<file path="src/rtl/xor_stream_parity_pkg.sv">
// Shared types and default sizes for the XOR-stage frame collector.
// State encoding and parameter defaults only; no logic.
package xor_stream_parity_pkg;

    typedef enum logic {FILL, HOLD} xsp_state_t;

    localparam int XSP_FRAME_LEN_DEF = 8;
    localparam int XSP_CNT_W_DEF     = 16;

endpackage

</file>
<file path="src/rtl/xor_stream_parity.sv">
// Packs FRAME_LEN serial bits (first bit -> MSB) into a word with running parity.
// Latency: last bit accepted at edge N -> out_valid in the cycle after edge N; one HOLD cycle minimum.
// Backpressure: in_ready drops for the whole HOLD state; XOR_STREAM_PARITY_ODD_EN selects odd parity.
module xor_stream_parity
    import xor_stream_parity_pkg::*;
#(
    parameter int FRAME_LEN = XSP_FRAME_LEN_DEF,
    parameter int CNT_W     = XSP_CNT_W_DEF
) (
    input  logic                 clk,
    input  logic                 rst,
    input  logic                 in_valid,
    output logic                 in_ready,
    input  logic                 in_bit,
    output logic                 out_valid,
    input  logic                 out_ready,
    output logic [FRAME_LEN-1:0] out_data,
    output logic                 out_parity,
    output logic [CNT_W-1:0]     frame_cnt
);

    localparam int IDX_W = $clog2(FRAME_LEN);
    localparam logic [IDX_W-1:0] IDX_LAST = IDX_W'(FRAME_LEN - 1);

`ifdef XOR_STREAM_PARITY_ODD_EN
    localparam logic PAR_INIT = 1'b1;
`else
    localparam logic PAR_INIT = 1'b0;
`endif

    xsp_state_t           r_state;
    logic                 r_in_ready;
    logic                 r_out_valid;
    logic [FRAME_LEN-1:0] r_data;
    logic                 r_parity;
    logic [IDX_W-1:0]     r_idx;
    logic [CNT_W-1:0]     r_frame_cnt;

    // Seeding the parity flop with PAR_INIT folds the odd-mode inversion into the register.
    always_ff @(posedge clk) begin
        if (rst) begin
            r_state     <= FILL;
            r_in_ready  <= 1'b1;
            r_out_valid <= 1'b0;
            r_data      <= '0;
            r_parity    <= PAR_INIT;
            r_idx       <= '0;
            r_frame_cnt <= '0;
        end else begin
            case (r_state)
                FILL: begin
                    if (in_valid) begin
                        r_data   <= {r_data[FRAME_LEN-2:0], in_bit};
                        r_parity <= r_parity ^ in_bit;
                        if (r_idx == IDX_LAST) begin
                            r_idx       <= '0;
                            r_state     <= HOLD;
                            r_in_ready  <= 1'b0;
                            r_out_valid <= 1'b1;
                        end else begin
                            r_idx <= r_idx + IDX_W'(1);
                        end
                    end
                end
                HOLD: begin
                    if (out_ready) begin
                        r_state     <= FILL;
                        r_in_ready  <= 1'b1;
                        r_out_valid <= 1'b0;
                        r_parity    <= PAR_INIT;
                        r_frame_cnt <= r_frame_cnt + CNT_W'(1);
                    end
                end
                default: begin
                    r_state <= FILL;
                end
            endcase
        end
    end

    // Gated by rst so upstream sees no readiness while reset is held.
    assign in_ready   = r_in_ready & ~rst;
    assign out_valid  = r_out_valid;
    assign out_data   = r_data;
    assign out_parity = r_parity;
    assign frame_cnt  = r_frame_cnt;

endmodule
</file>
<file path="config.mk">
export PLATFORM = asap7
export DESIGN_NAME = xor_stream_parity
export DESIGN_NICKNAME = d
export VERILOG_FILES = /design/src/rtl/xor_stream_parity_pkg.sv /design/src/rtl/xor_stream_parity.sv
export SDC_FILE = /design/constraint.sdc
export NUM_CORES = 1
export LEC_CHECK = 0
export BUFFER_PORTS_ARGS = -buffer_cell BUFx2_ASAP7_75t_R
export CAP_MARGIN = 15
export CORE_ASPECT_RATIO = 0.75
export CORE_MARGIN = 1.5
export CORE_UTILIZATION = 55
export CORNER = TC
export DETAILED_ROUTE_END_ITERATION = 8
export MAX_ROUTING_LAYER = M5
export PLACE_DENSITY = 0.8
export SYNTH_ARGS = -nofsm -noshare
export SYNTH_HDL_FRONTEND = slang
export SYNTH_SLANG_ARGS = --single-unit
</file>
<file path="constraint.sdc">
# times in ps, capacitances in fF
create_clock -name clk -period 290 [get_ports clk]
set_input_delay 43.5 -clock clk [delete_from_list [all_inputs] [get_ports clk]]
set_output_delay 43.5 -clock clk [all_outputs]
set_load 0.5 [all_outputs]
</file>
After elaboration in Yosys (flattened, before gate mapping)
Index checks and enable logic that the tools add are counted.

word-level totals
  register bits after elaboration = 31
  input port bits = 5
  output and inout port bits = 27
  word-level logic and storage cells = 36

cells by class
  add/sub/neg operators = 2
  equal/unequal tests = 4
  mux-type cells = 15
  bitwise logic cells = 4
  reduce and logical (&&, ||, !) cells = 4

operators by type and width
  kind                                                              count
  16-bit by 1-bit adder with 16-bit output (second input constant)  1
  1-bit 2-to-1 mux                                                  10
  1-bit case mux with 2 select lines                                4
  2-bit inequality test (second input constant)                     3
  2-bit AND reduction                                               3
  3-bit by 1-bit adder with 3-bit output (second input constant)    1
  3-bit == test (second input constant)                             1
  3-bit 2-to-1 mux                                                  1
  3-bit AND reduction                                               1
  1-bit inverter                                                    2
  1-bit bitwise AND                                                 1
  1-bit bitwise XOR                                                 1

Longest topological paths before layout
Gate-level depths: netlist of run 1.

  depth after elaboration = 4
  gate-level depth with buffers = 5
  mapped depth without buffers = 4

Least setup slack after synthesis of run 1
Ideal clock, no wire load.

  path kind = register to register
  from = reg r_frame_cnt[6], in the netlist frame_cnt[6]
  to = reg r_frame_cnt[9], in the netlist frame_cnt[9]
  library setup time = 17.3 ps
  arrival = 228.3 ps
  data required time = 272.7 ps
  setup slack = 44.4 ps
  stages on the path, launching flop included = 6
  path buffers = 1
  period minus slack after synthesis = 245.6 ps
  path through = DFFHQNx1 OR4x1 OR5x1 BUFx6f XNOR2x2 AND2x2

between the ends
  word-level cells in the longest chain between the ends = 1

RTL lines
  what                                      line                     text
  from (decl)                               xor_stream_parity.sv:37  logic [CNT_W-1:0] r_frame_cnt;
  from (signal assigned)                    xor_stream_parity.sv:71  r_frame_cnt <= r_frame_cnt + CNT_W'(1);
  16-bit by 1-bit adder with 16-bit output  xor_stream_parity.sv:71

No other way between the ends.
A chain may end at the register's enable or synchronous reset.

Worst setup path in the final report of run 1
  from = reg r_frame_cnt[0], in the netlist frame_cnt[0]
  to = reg r_frame_cnt[6], in the netlist frame_cnt[6]

Same word-level chain as after synthesis.

==> results of run 1 <==
-- kinds of logic (layout without fill, tap and decap cells) --
family	Yosys count	count (layout)	share of synthesized area [%]
AOI/OAI and AO/OA	27	27	14.68
xor gates and xnor gates	6	6	4.612
DFF	31	31	43.33
buffers and inverters	37	77	9.783
and+or+nand+nor	62	62	27.60
-- per-layer routing --
layer | GRT usage (%) | up-vias
M3 | 10.78 | 77
M1 | - | 612
M5 | 2.712 | 0
M2 | 11.42 | 702
M7 | - | -
M4 | 2.772 | 26
M6 | - | 0
-- area by class of cell --
cell class / instances / area (µm²) / area share [%]
Multi-Input combinational cell: 95 / 9.783 / 39.33
Timing Repair Buffer: 39 / 2.960 / 11.90
Tap cell: 38 / 1.108 / 4.455
Sequential cell: 31 / 9.040 / 36.34
Inverter: 30 / 1.312 / 5.275
Clock buffer: 8 / 0.6707 / 2.696
-- state kept, by name, indices dropped and copies added (netlist names) --
register and count:
frame_cnt 16, r_in_ready 1, r_state 1, out_data 8, out_valid 1, r_idx 3, out_parity 1
-- Yosys cell counts (all sizes together) --
library cell,n
DFFHQN,31
INV,30
AND3,11
NAND2,11
OA211,10
OR3,10
AND2,8
OAI21,8
BUF,7
OR4,7
OR2,6
XNOR2,6
AO21,5
NOR2,5
OR5,3
OA21,2
AOI211,1
AOI21,1
NOR3,1
-- power by group --
group          switching, mW  total (mW)  internal (mW)  leakage (nW)
registers            0.00259       0.132          0.129          6.85
clock network         0.0423      0.0756         0.0334         0.682
logic                0.00871      0.0177        0.00899          16.2
total                 0.0536       0.225          0.172          23.7
-- layout by cell type, fill, tap and decap left out --
master    instances
AND2x2            8
AND3x1            8
AND3x2            3
AO21x1            3
AO21x2            2
AOI211x1          1
AOI21x1           1
BUFx2            37
BUFx3             8
BUFx4f            2
DFFHQNx1         31
INVx1            30
NAND2x1          11
NOR2x1            5
NOR3x1            1
OA211x2          10
OA21x2            2
OAI21x1           8
OR2x2             6
OR3x1            10
OR4x1             5
OR4x2             2
OR5x1             3
XNOR2x2           6
-- final timing paths --
path	cells after the start	slack [ps]	end
min reg2reg	1	54	out_valid
max reg2reg	5	23	frame_cnt[6]
max	5	23	frame_cnt[6]
min	2	14	r_state
-- stage by stage --
step           cell area (µm²)  utilization [%]  setup WS [ps]  hold WS (ps)
6_report                 24.87            68.54          23.18         13.62
5_1_grt                  24.87            68.54          16.22         12.07
4_1_cts                  24.87            68.54          23.72         12.57
3_5_place_dp             24.20            66.69          24.01         54.83
3_3_place_gp             24.20            66.69          28.08         52.90
2_1_floorplan            20.86                -          44.45         51.56
==> impl_metrics.toml, run 1 <==
[run_status]
status = "complete, no violations"

[sta]
finalCriticalPeriod_ps = 266.8
grt_setup_unrepaired = "no"
hold_viol = 0
max_freq_mhz = 3748
fin_setup_tns_ps = 0
relSlewSlack_pct = 68.77
setup_viol = 0
worst_pin_slew_ps = 99.93
fin_crit_sh_pct = 92.01
slew_viol_final = 0
fin_skew_ps = 4.060

[drt]
route.m4.wl_um = 30
wl_m3_um = 164
ant_nets = 0
m2Wirelength_um = 143
viasPerCell = 5.880
wl_per_cell_um = 1.502
vias = 1417
drt-total-wl_um = 362
top_layer = "M5"
drc = 0
drtPass1Iterations = 2
first_iter_violations = 37

[grt]
gr-usage-all-layers_pct = 7.347
grt_max_degree = 18
gr-total-overflow = 0
grt_pass1_wl_um = 599
grt_pass1_vias = 1402

[clock_network]
cts_hold_buf = 0
postCtsSetupBuffers = 0
cts_tree = "built"
h-tree-depth = 2
clkTransAtPathRegs_ps = 28
clockBufferDepth = 2
clkLatencyLatePin_ps = 50
cts.sinks = 31
numCtsBuffers = 5
cts-resized-gates = 0
cts_root_buf = "BUFx2"

[final_layout]
final_nets = 207
areaGrowthSynthToFinish_pct = 19.22
fin_cells = 241
diodes = 0
layout-drive-gt1-share_pct = 42.36
fillers = 191

[synthesis]
yosys.area.top_type = "DFFHQNx1"
synth_fp_nets = 168
synth_warnings = 1
synth_top_area_share_pct = 43.33
syn_area_um2 = 20.86
netlist_instances = 163
synth.distinct_cells = 23
yosysSeqAreaShare_pct = 43.33
synth_area_leaders = "DFFHQNx1, INVx1, OA211x2"
synth-seq-cells = 31
syn_avg_cell_area_um2 = 0.1280

[placed_design]
port_buffers = 31
dp_cells = 233
gp_congestion = 0.5309
hpwl_um = 277.4

[floorplanning]
start_util_pct = 57.49
core_area_um2 = 36.29
die_h_um = 8.333
io_pins = 32
dieArea_um2 = 84.26
fp.dieW_um = 10.11
rows = 19

[worst_setup_path]
critPathSlowestCell = "OR5x1"
cp-startpoint = "frame_cnt[0]"
crit_buf_inv = 1
end_kind = "flop"
critical-path-top-delay-family = "simple AND/OR/NAND/NOR gates"
path_max_fanout = 7
rr_startpoint = "frame_cnt[0]"
max_stage_delay_ps = 70
critPathKind = "reg2reg"
path_cells = "OR3x1 -> OR5x1 -> BUFx3 -> OAI21x1 -> AND3x2"
arrival_ps = 306
cp.required_ps = 329
worstSetupStartpointType = "flop"

[power_and_ir_drop]
irDropWorstVdd_v = 0.002067
powerDensity_mw_per_mm2 = 9053
p_leak_nw = 23.72
p_total_mw = 0.2252

[run]
drv_cap = 0

[hold_path]
hold_path_class = "in2reg"
hold_start = "rst"
Note: power is estimated with default switching activity, not from simulation.
==> run 2, diff against run 1 <==
Settings changed: CELL_PAD_IN_SITES_DETAIL_PLACEMENT from default to 0, CELL_PAD_IN_SITES_GLOBAL_PLACEMENT from default to 1, CORE_UTILIZATION 55 to 43.
==> run 2 against run 1 <==
  * Combinational power is essentially flat
  * Sequential share of layout area shrank 0.064 points
  * Hold slack lost 0.67 ps
  * Critical path depth shrank 1
  * Clock-buffer cell count shrank 1
  * First-iteration DRC count shrank 41%
  * Maximum frequency shrank 2.3%
  * Flip-flop and latch count is the same
  * Worst setup slack lost 6.3 ps
  * Non-clock buffer count shrank 1
  * Register-to-register slack lost 6 ps
==> impl_metrics.toml, run 2 (same netlist as run 1, synthesis figures left out) <==
[grt]
grt_use_m4_pct = 2.165
gr-max-usage-layer = "M2"
grt_max_degree = 18
gr-usage-all-layers_pct = 6.295
grt_pass1_vias = 1352
use_m2_pct = 10.49
grt_util_m3_pct = 8.199
grt_pass1_wl_um = 613
gr-total-overflow = 0

[sta]
fin_crit_sh_pct = 94.17
finalCriticalPeriod_ps = 273.1
fin_skew_ps = 4.623
slew_viol_final = 0
hold_viol = 0
grt_setup_unrepaired = "no"
max_freq_mhz = 3662
relSlewSlack_pct = 69.48
worst_pin_slew_ps = 97.67
fin_setup_tns_ps = 0
setup_viol = 0

[worst_setup_path]
worst-r2r-setup-slack_ps = 17
worstSetupStartpointType = "flop"
endpoint = "frame_cnt[13]"
cp.required_ps = 339
timing.rr.end = "frame_cnt[13]"
arrival_ps = 322
rr_startpoint = "frame_cnt[6]"
cp-startpoint = "frame_cnt[6]"
path_max_fanout = 7
critPathKind = "reg2reg"
end_kind = "flop"
r2r_cells = 4

[placed_design]
gp_congestion = 0.5523
port_buffers = 31
hpwl_um = 283.9
postPlaceCellArea_um2 = 24.23

[final_layout]
largest_register_ffs = 16
layout_common_cells = "BUFx2, DFFHQNx1, INVx1"
fin_area_um2 = 24.92
layout-drive-gt1-share_pct = 41.79
final_common_cell = "BUFx2"
diodes = 0
final_nets = 206
areaGrowthSynthToFinish_pct = 19.43

[clock_network]
cts_tree = "built"
cts-resized-gates = 0
cts_hold_buf = 0
clkLatencyLatePin_ps = 52
cts_root_buf = "BUFx2"
clkTransAtPathRegs_ps = 31
postCtsSetupBuffers = 0
numCtsBuffers = 5
h-tree-depth = 2
clockBufferDepth = 2
cts.sinks = 31

[floorplanning]
start_util_pct = 46.04
io_pins = 32
rows = 21
dieArea_um2 = 99.74
die_h_um = 9.032
core_area_um2 = 45.31
fp.dieW_um = 11.04

[drt]
wl_per_cell_um = 1.510
viasPerCell = 5.823
first_iter_violations = 22
drc = 0
ant_nets = 0
vias = 1415
drt-total-wl_um = 367
drtPass1Iterations = 2

[run]
drv_cap = 0

[hold_path]
hold_path_class = "in2reg"

[power_and_ir_drop]
powerDensity_mw_per_mm2 = 9228
p_leak_nw = 23.51
irDropWorstVdd_v = 0.002456

[run_status]
status = "complete, no violations"
[run 2: cell count changes in the layout (fill, tap and decap cells not counted)]
cell    before  now
BUFx2       37   36
BUFx10       0    1
BUFx4f       2    1
BUFx3        8    7
[run 2: cell type report]
cell class / instances / area [µm²]
well taps: 42 / 1.225
flip-flops and latches: 31 / 9.040
repair buffers: 38 / 2.872
inverters: 30 / 1.312
clock buffers: 7 / 0.6853
multi-input cells: 95 / 9.783
fillers: 247 / 20.40
[run 2: through the flow]
step | cells | hold WS [ps] | power [mW] | util, % | worst slack [ps]
3_5_place_dp | 236 | 54.61 | 0.1552 | 53.47 | 14.87
5_1_grt | 243 | 10.96 | 0.2365 | 54.99 | 9.938
4_1_cts | 243 | 12.23 | 0.2314 | 54.99 | 17.18
2_1_floorplan | 163 | 51.56 | 0.1496 | - | 44.45
6_report | 243 | 12.95 | 0.2299 | 54.99 | 16.89
3_3_place_gp | 236 | 53.01 | 0.1551 | 53.47 | 20.62
[run 2: layer usage]
layer	up-vias	wire (µm)	part of all wire, %
M1	609	-	-
M2	705	155	42
M3	74	158	43
M4	27	21	5.7
M5	0	31	8.4
M6	0	0	0
M7	-	0	0
[run 2: worst max-delay path, stage by stage (launching register included)]
cell and delay [ps]:
DFFHQNx1 76, OR4x1 47, OR5x1 74, OA211x2 46, AO21x2 26
[run 2: worst min-delay path by stage]
stage / cells after the start / to / slack (ps) / start
2_1_floorplan: 1 / out_valid / 52 / out_valid
6_report: 2 / r_idx[1] / 13 / rst
3_5_place_dp: 1 / out_valid / 55 / out_valid
3_3_place_gp: 1 / out_valid / 53 / out_valid
4_1_cts: 2 / r_idx[1] / 12 / rst
5_1_grt: 2 / r_idx[1] / 11 / rst
[run 2: report_power, final]
group | switching [mW] | internal, mW
clock | 0.0420 | 0.0382
combinational | 0.00866 | 0.00925
sequential | 0.00254 | 0.129
==> run 3, diff against run 2 <==
Settings changed: CORE_UTILIZATION 43 to 30, PLACE_DENSITY 0.8 to 0.59.
==> run 3 against run 2 <==
  * Maximum frequency hardly changed
  * Core utilization is 18 points lower
  * First-iteration DRC count is 9.1% higher
  * Critical path depth stayed put
  * Routed wire length is 6.8% higher
  * Via count is 2.3% higher
  * Global-route usage is 1.3 points lower
  * Non-clock buffer count is 1 higher
  * Sequential share of layout area is 0.27 points lower
  * Die area is 29% higher
  * Sequential power hardly changed
  * Largest cell class unchanged
  * Highest routed layer unchanged
==> impl_metrics.toml, run 3 (same netlist as run 1, synthesis figures left out) <==
[worst_setup_path]
max_stage_delay_ps = 75
path_cells = "OR4x1 -> OR5x1 -> OA211x2 -> AO21x2"
cp.required_ps = 336
crit_buf_inv = 0
critPathKind = "reg2reg"
critical-path-top-delay-family = "simple AND/OR/NAND/NOR gates"
arrival_ps = 319
end_kind = "flop"
path_max_fanout = 7
critPathSlowestCell = "DFFHQNx1"
worstSetupStartpointType = "flop"

[sta]
fin_setup_tns_ps = 0
setup_viol = 0
fin_skew_ps = 3.880
max_freq_mhz = 3662
hold_viol = 0
finalCriticalPeriod_ps = 273.1
worst_pin_slew_ps = 79.76
grt_setup_unrepaired = "no"
fin_crit_sh_pct = 94.16
relSlewSlack_pct = 75.07
slew_viol_final = 0
finalWorstSetupSlack_ps = 16.95

[grt]
grt_max_degree = 18
grt_pass1_vias = 1368
grt_pass1_wl_um = 627
gr-usage-all-layers_pct = 4.983
gr-total-overflow = 0

[floorplanning]
fp.dieW_um = 12.63
rows = 26
core_area_um2 = 67.48
start_util_pct = 30.92
dieArea_um2 = 129.1
die_h_um = 10.22
io_pins = 32

[drt]
drt-total-wl_um = 392
first_iter_violations = 24
wl_per_cell_um = 1.549
drtPass1Iterations = 2
vias = 1448
ant_nets = 0
drc = 0
viasPerCell = 5.723

[placed_design]
dp_slack_ps = 19.02
hpwl_um = 304.3
port_buffers = 31
gp_congestion = 0.5259

[final_layout]
areaGrowthSynthToFinish_pct = 20.34
largest_register_ffs = 16
final_common_cell = "BUFx2"
final_nets = 207
diodes = 0
layout-drive-gt1-share_pct = 41.79
layout_common_cells = "BUFx2, DFFHQNx1, INVx1"

[hold_path]
hold_path_class = "in2reg"

[clock_network]
numCtsBuffers = 5
cts_root_buf = "BUFx2"
clockBufferDepth = 2
cts.sinks = 31
cts_tree = "built"
h-tree-depth = 2
cts-resized-gates = 0
clkTransAtPathRegs_ps = 28
postCtsSetupBuffers = 0
cts_hold_buf = 0
clkLatencyLatePin_ps = 49

[power_and_ir_drop]
p_total_mw = 0.2106
powerDensity_mw_per_mm2 = 8389
p_leak_nw = 23.55
irDropWorstVdd_v = 0.001767

[run_status]
status = "complete, no violations"

[run]
drv_cap = 0
-- run 3: cell types whose count changed in the layout (fill, tap and decap cells not counted) --
cell | before | now
BUFx4f | 1 | 0
BUFx10 | 1 | 0
BUFx2 | 36 | 37
BUFx6f | 0 | 1
-- run 3: final timing paths --
path / startpoint / end / slack (ps) / depth (start not counted)
worst min-delay path: rst / r_state / 15 / 2
worst min register to register: out_valid / out_valid / 55 / 1
worst max register to register: frame_cnt[6] / frame_cnt[13] / 17 / 4
worst max-delay path: frame_cnt[6] / frame_cnt[13] / 17 / 4
-- run 3: layer usage --
metal	track usage [%]	routed length, µm	part of all wire, %
M2	8.205	168	43
M3	6.557	166	42
M4	2.147	32	8.2
M5	2.023	24	6.1
M6	-	0	0
M7	-	0	0
-- run 3: power breakdown --
group	internal (mW)	switching, mW
Combinational	0.00923	0.00891
Sequential	0.129	0.00252
Clock	0.0211	0.0396
Total	0.160	0.0510
-- run 3: per-stage QoR --
stage               cells  cell area [µm²]  hold slack, ps  utilization [%]
floorplan             163            20.86           51.56                -
global placement      247            24.67           53.14            36.56
detailed placement    247            24.67           55.19            36.56
CTS                   253            25.11           13.00            37.21
global route          253            25.11           12.38            37.21
finish                253            25.11           14.69            37.21
-- run 3: worst reg2reg max path, delay by kind of cell, from the launching register on --
family / cells / stage delay (ps)
simple gates: 2 / 122
compound gates: 2 / 73
flops: 1 / 75
-- run 3: final cells by class --
class | instances | area, µm²
Sequential cell | 31 | 9.040
Multi-Input combinational cell | 95 | 9.783
Timing Repair Buffer | 39 | 3.018
Tap cell | 52 | 1.516
Fill cell | 351 | 42.37
Clock buffer | 6 | 0.4374
Inverter | 30 | 1.312
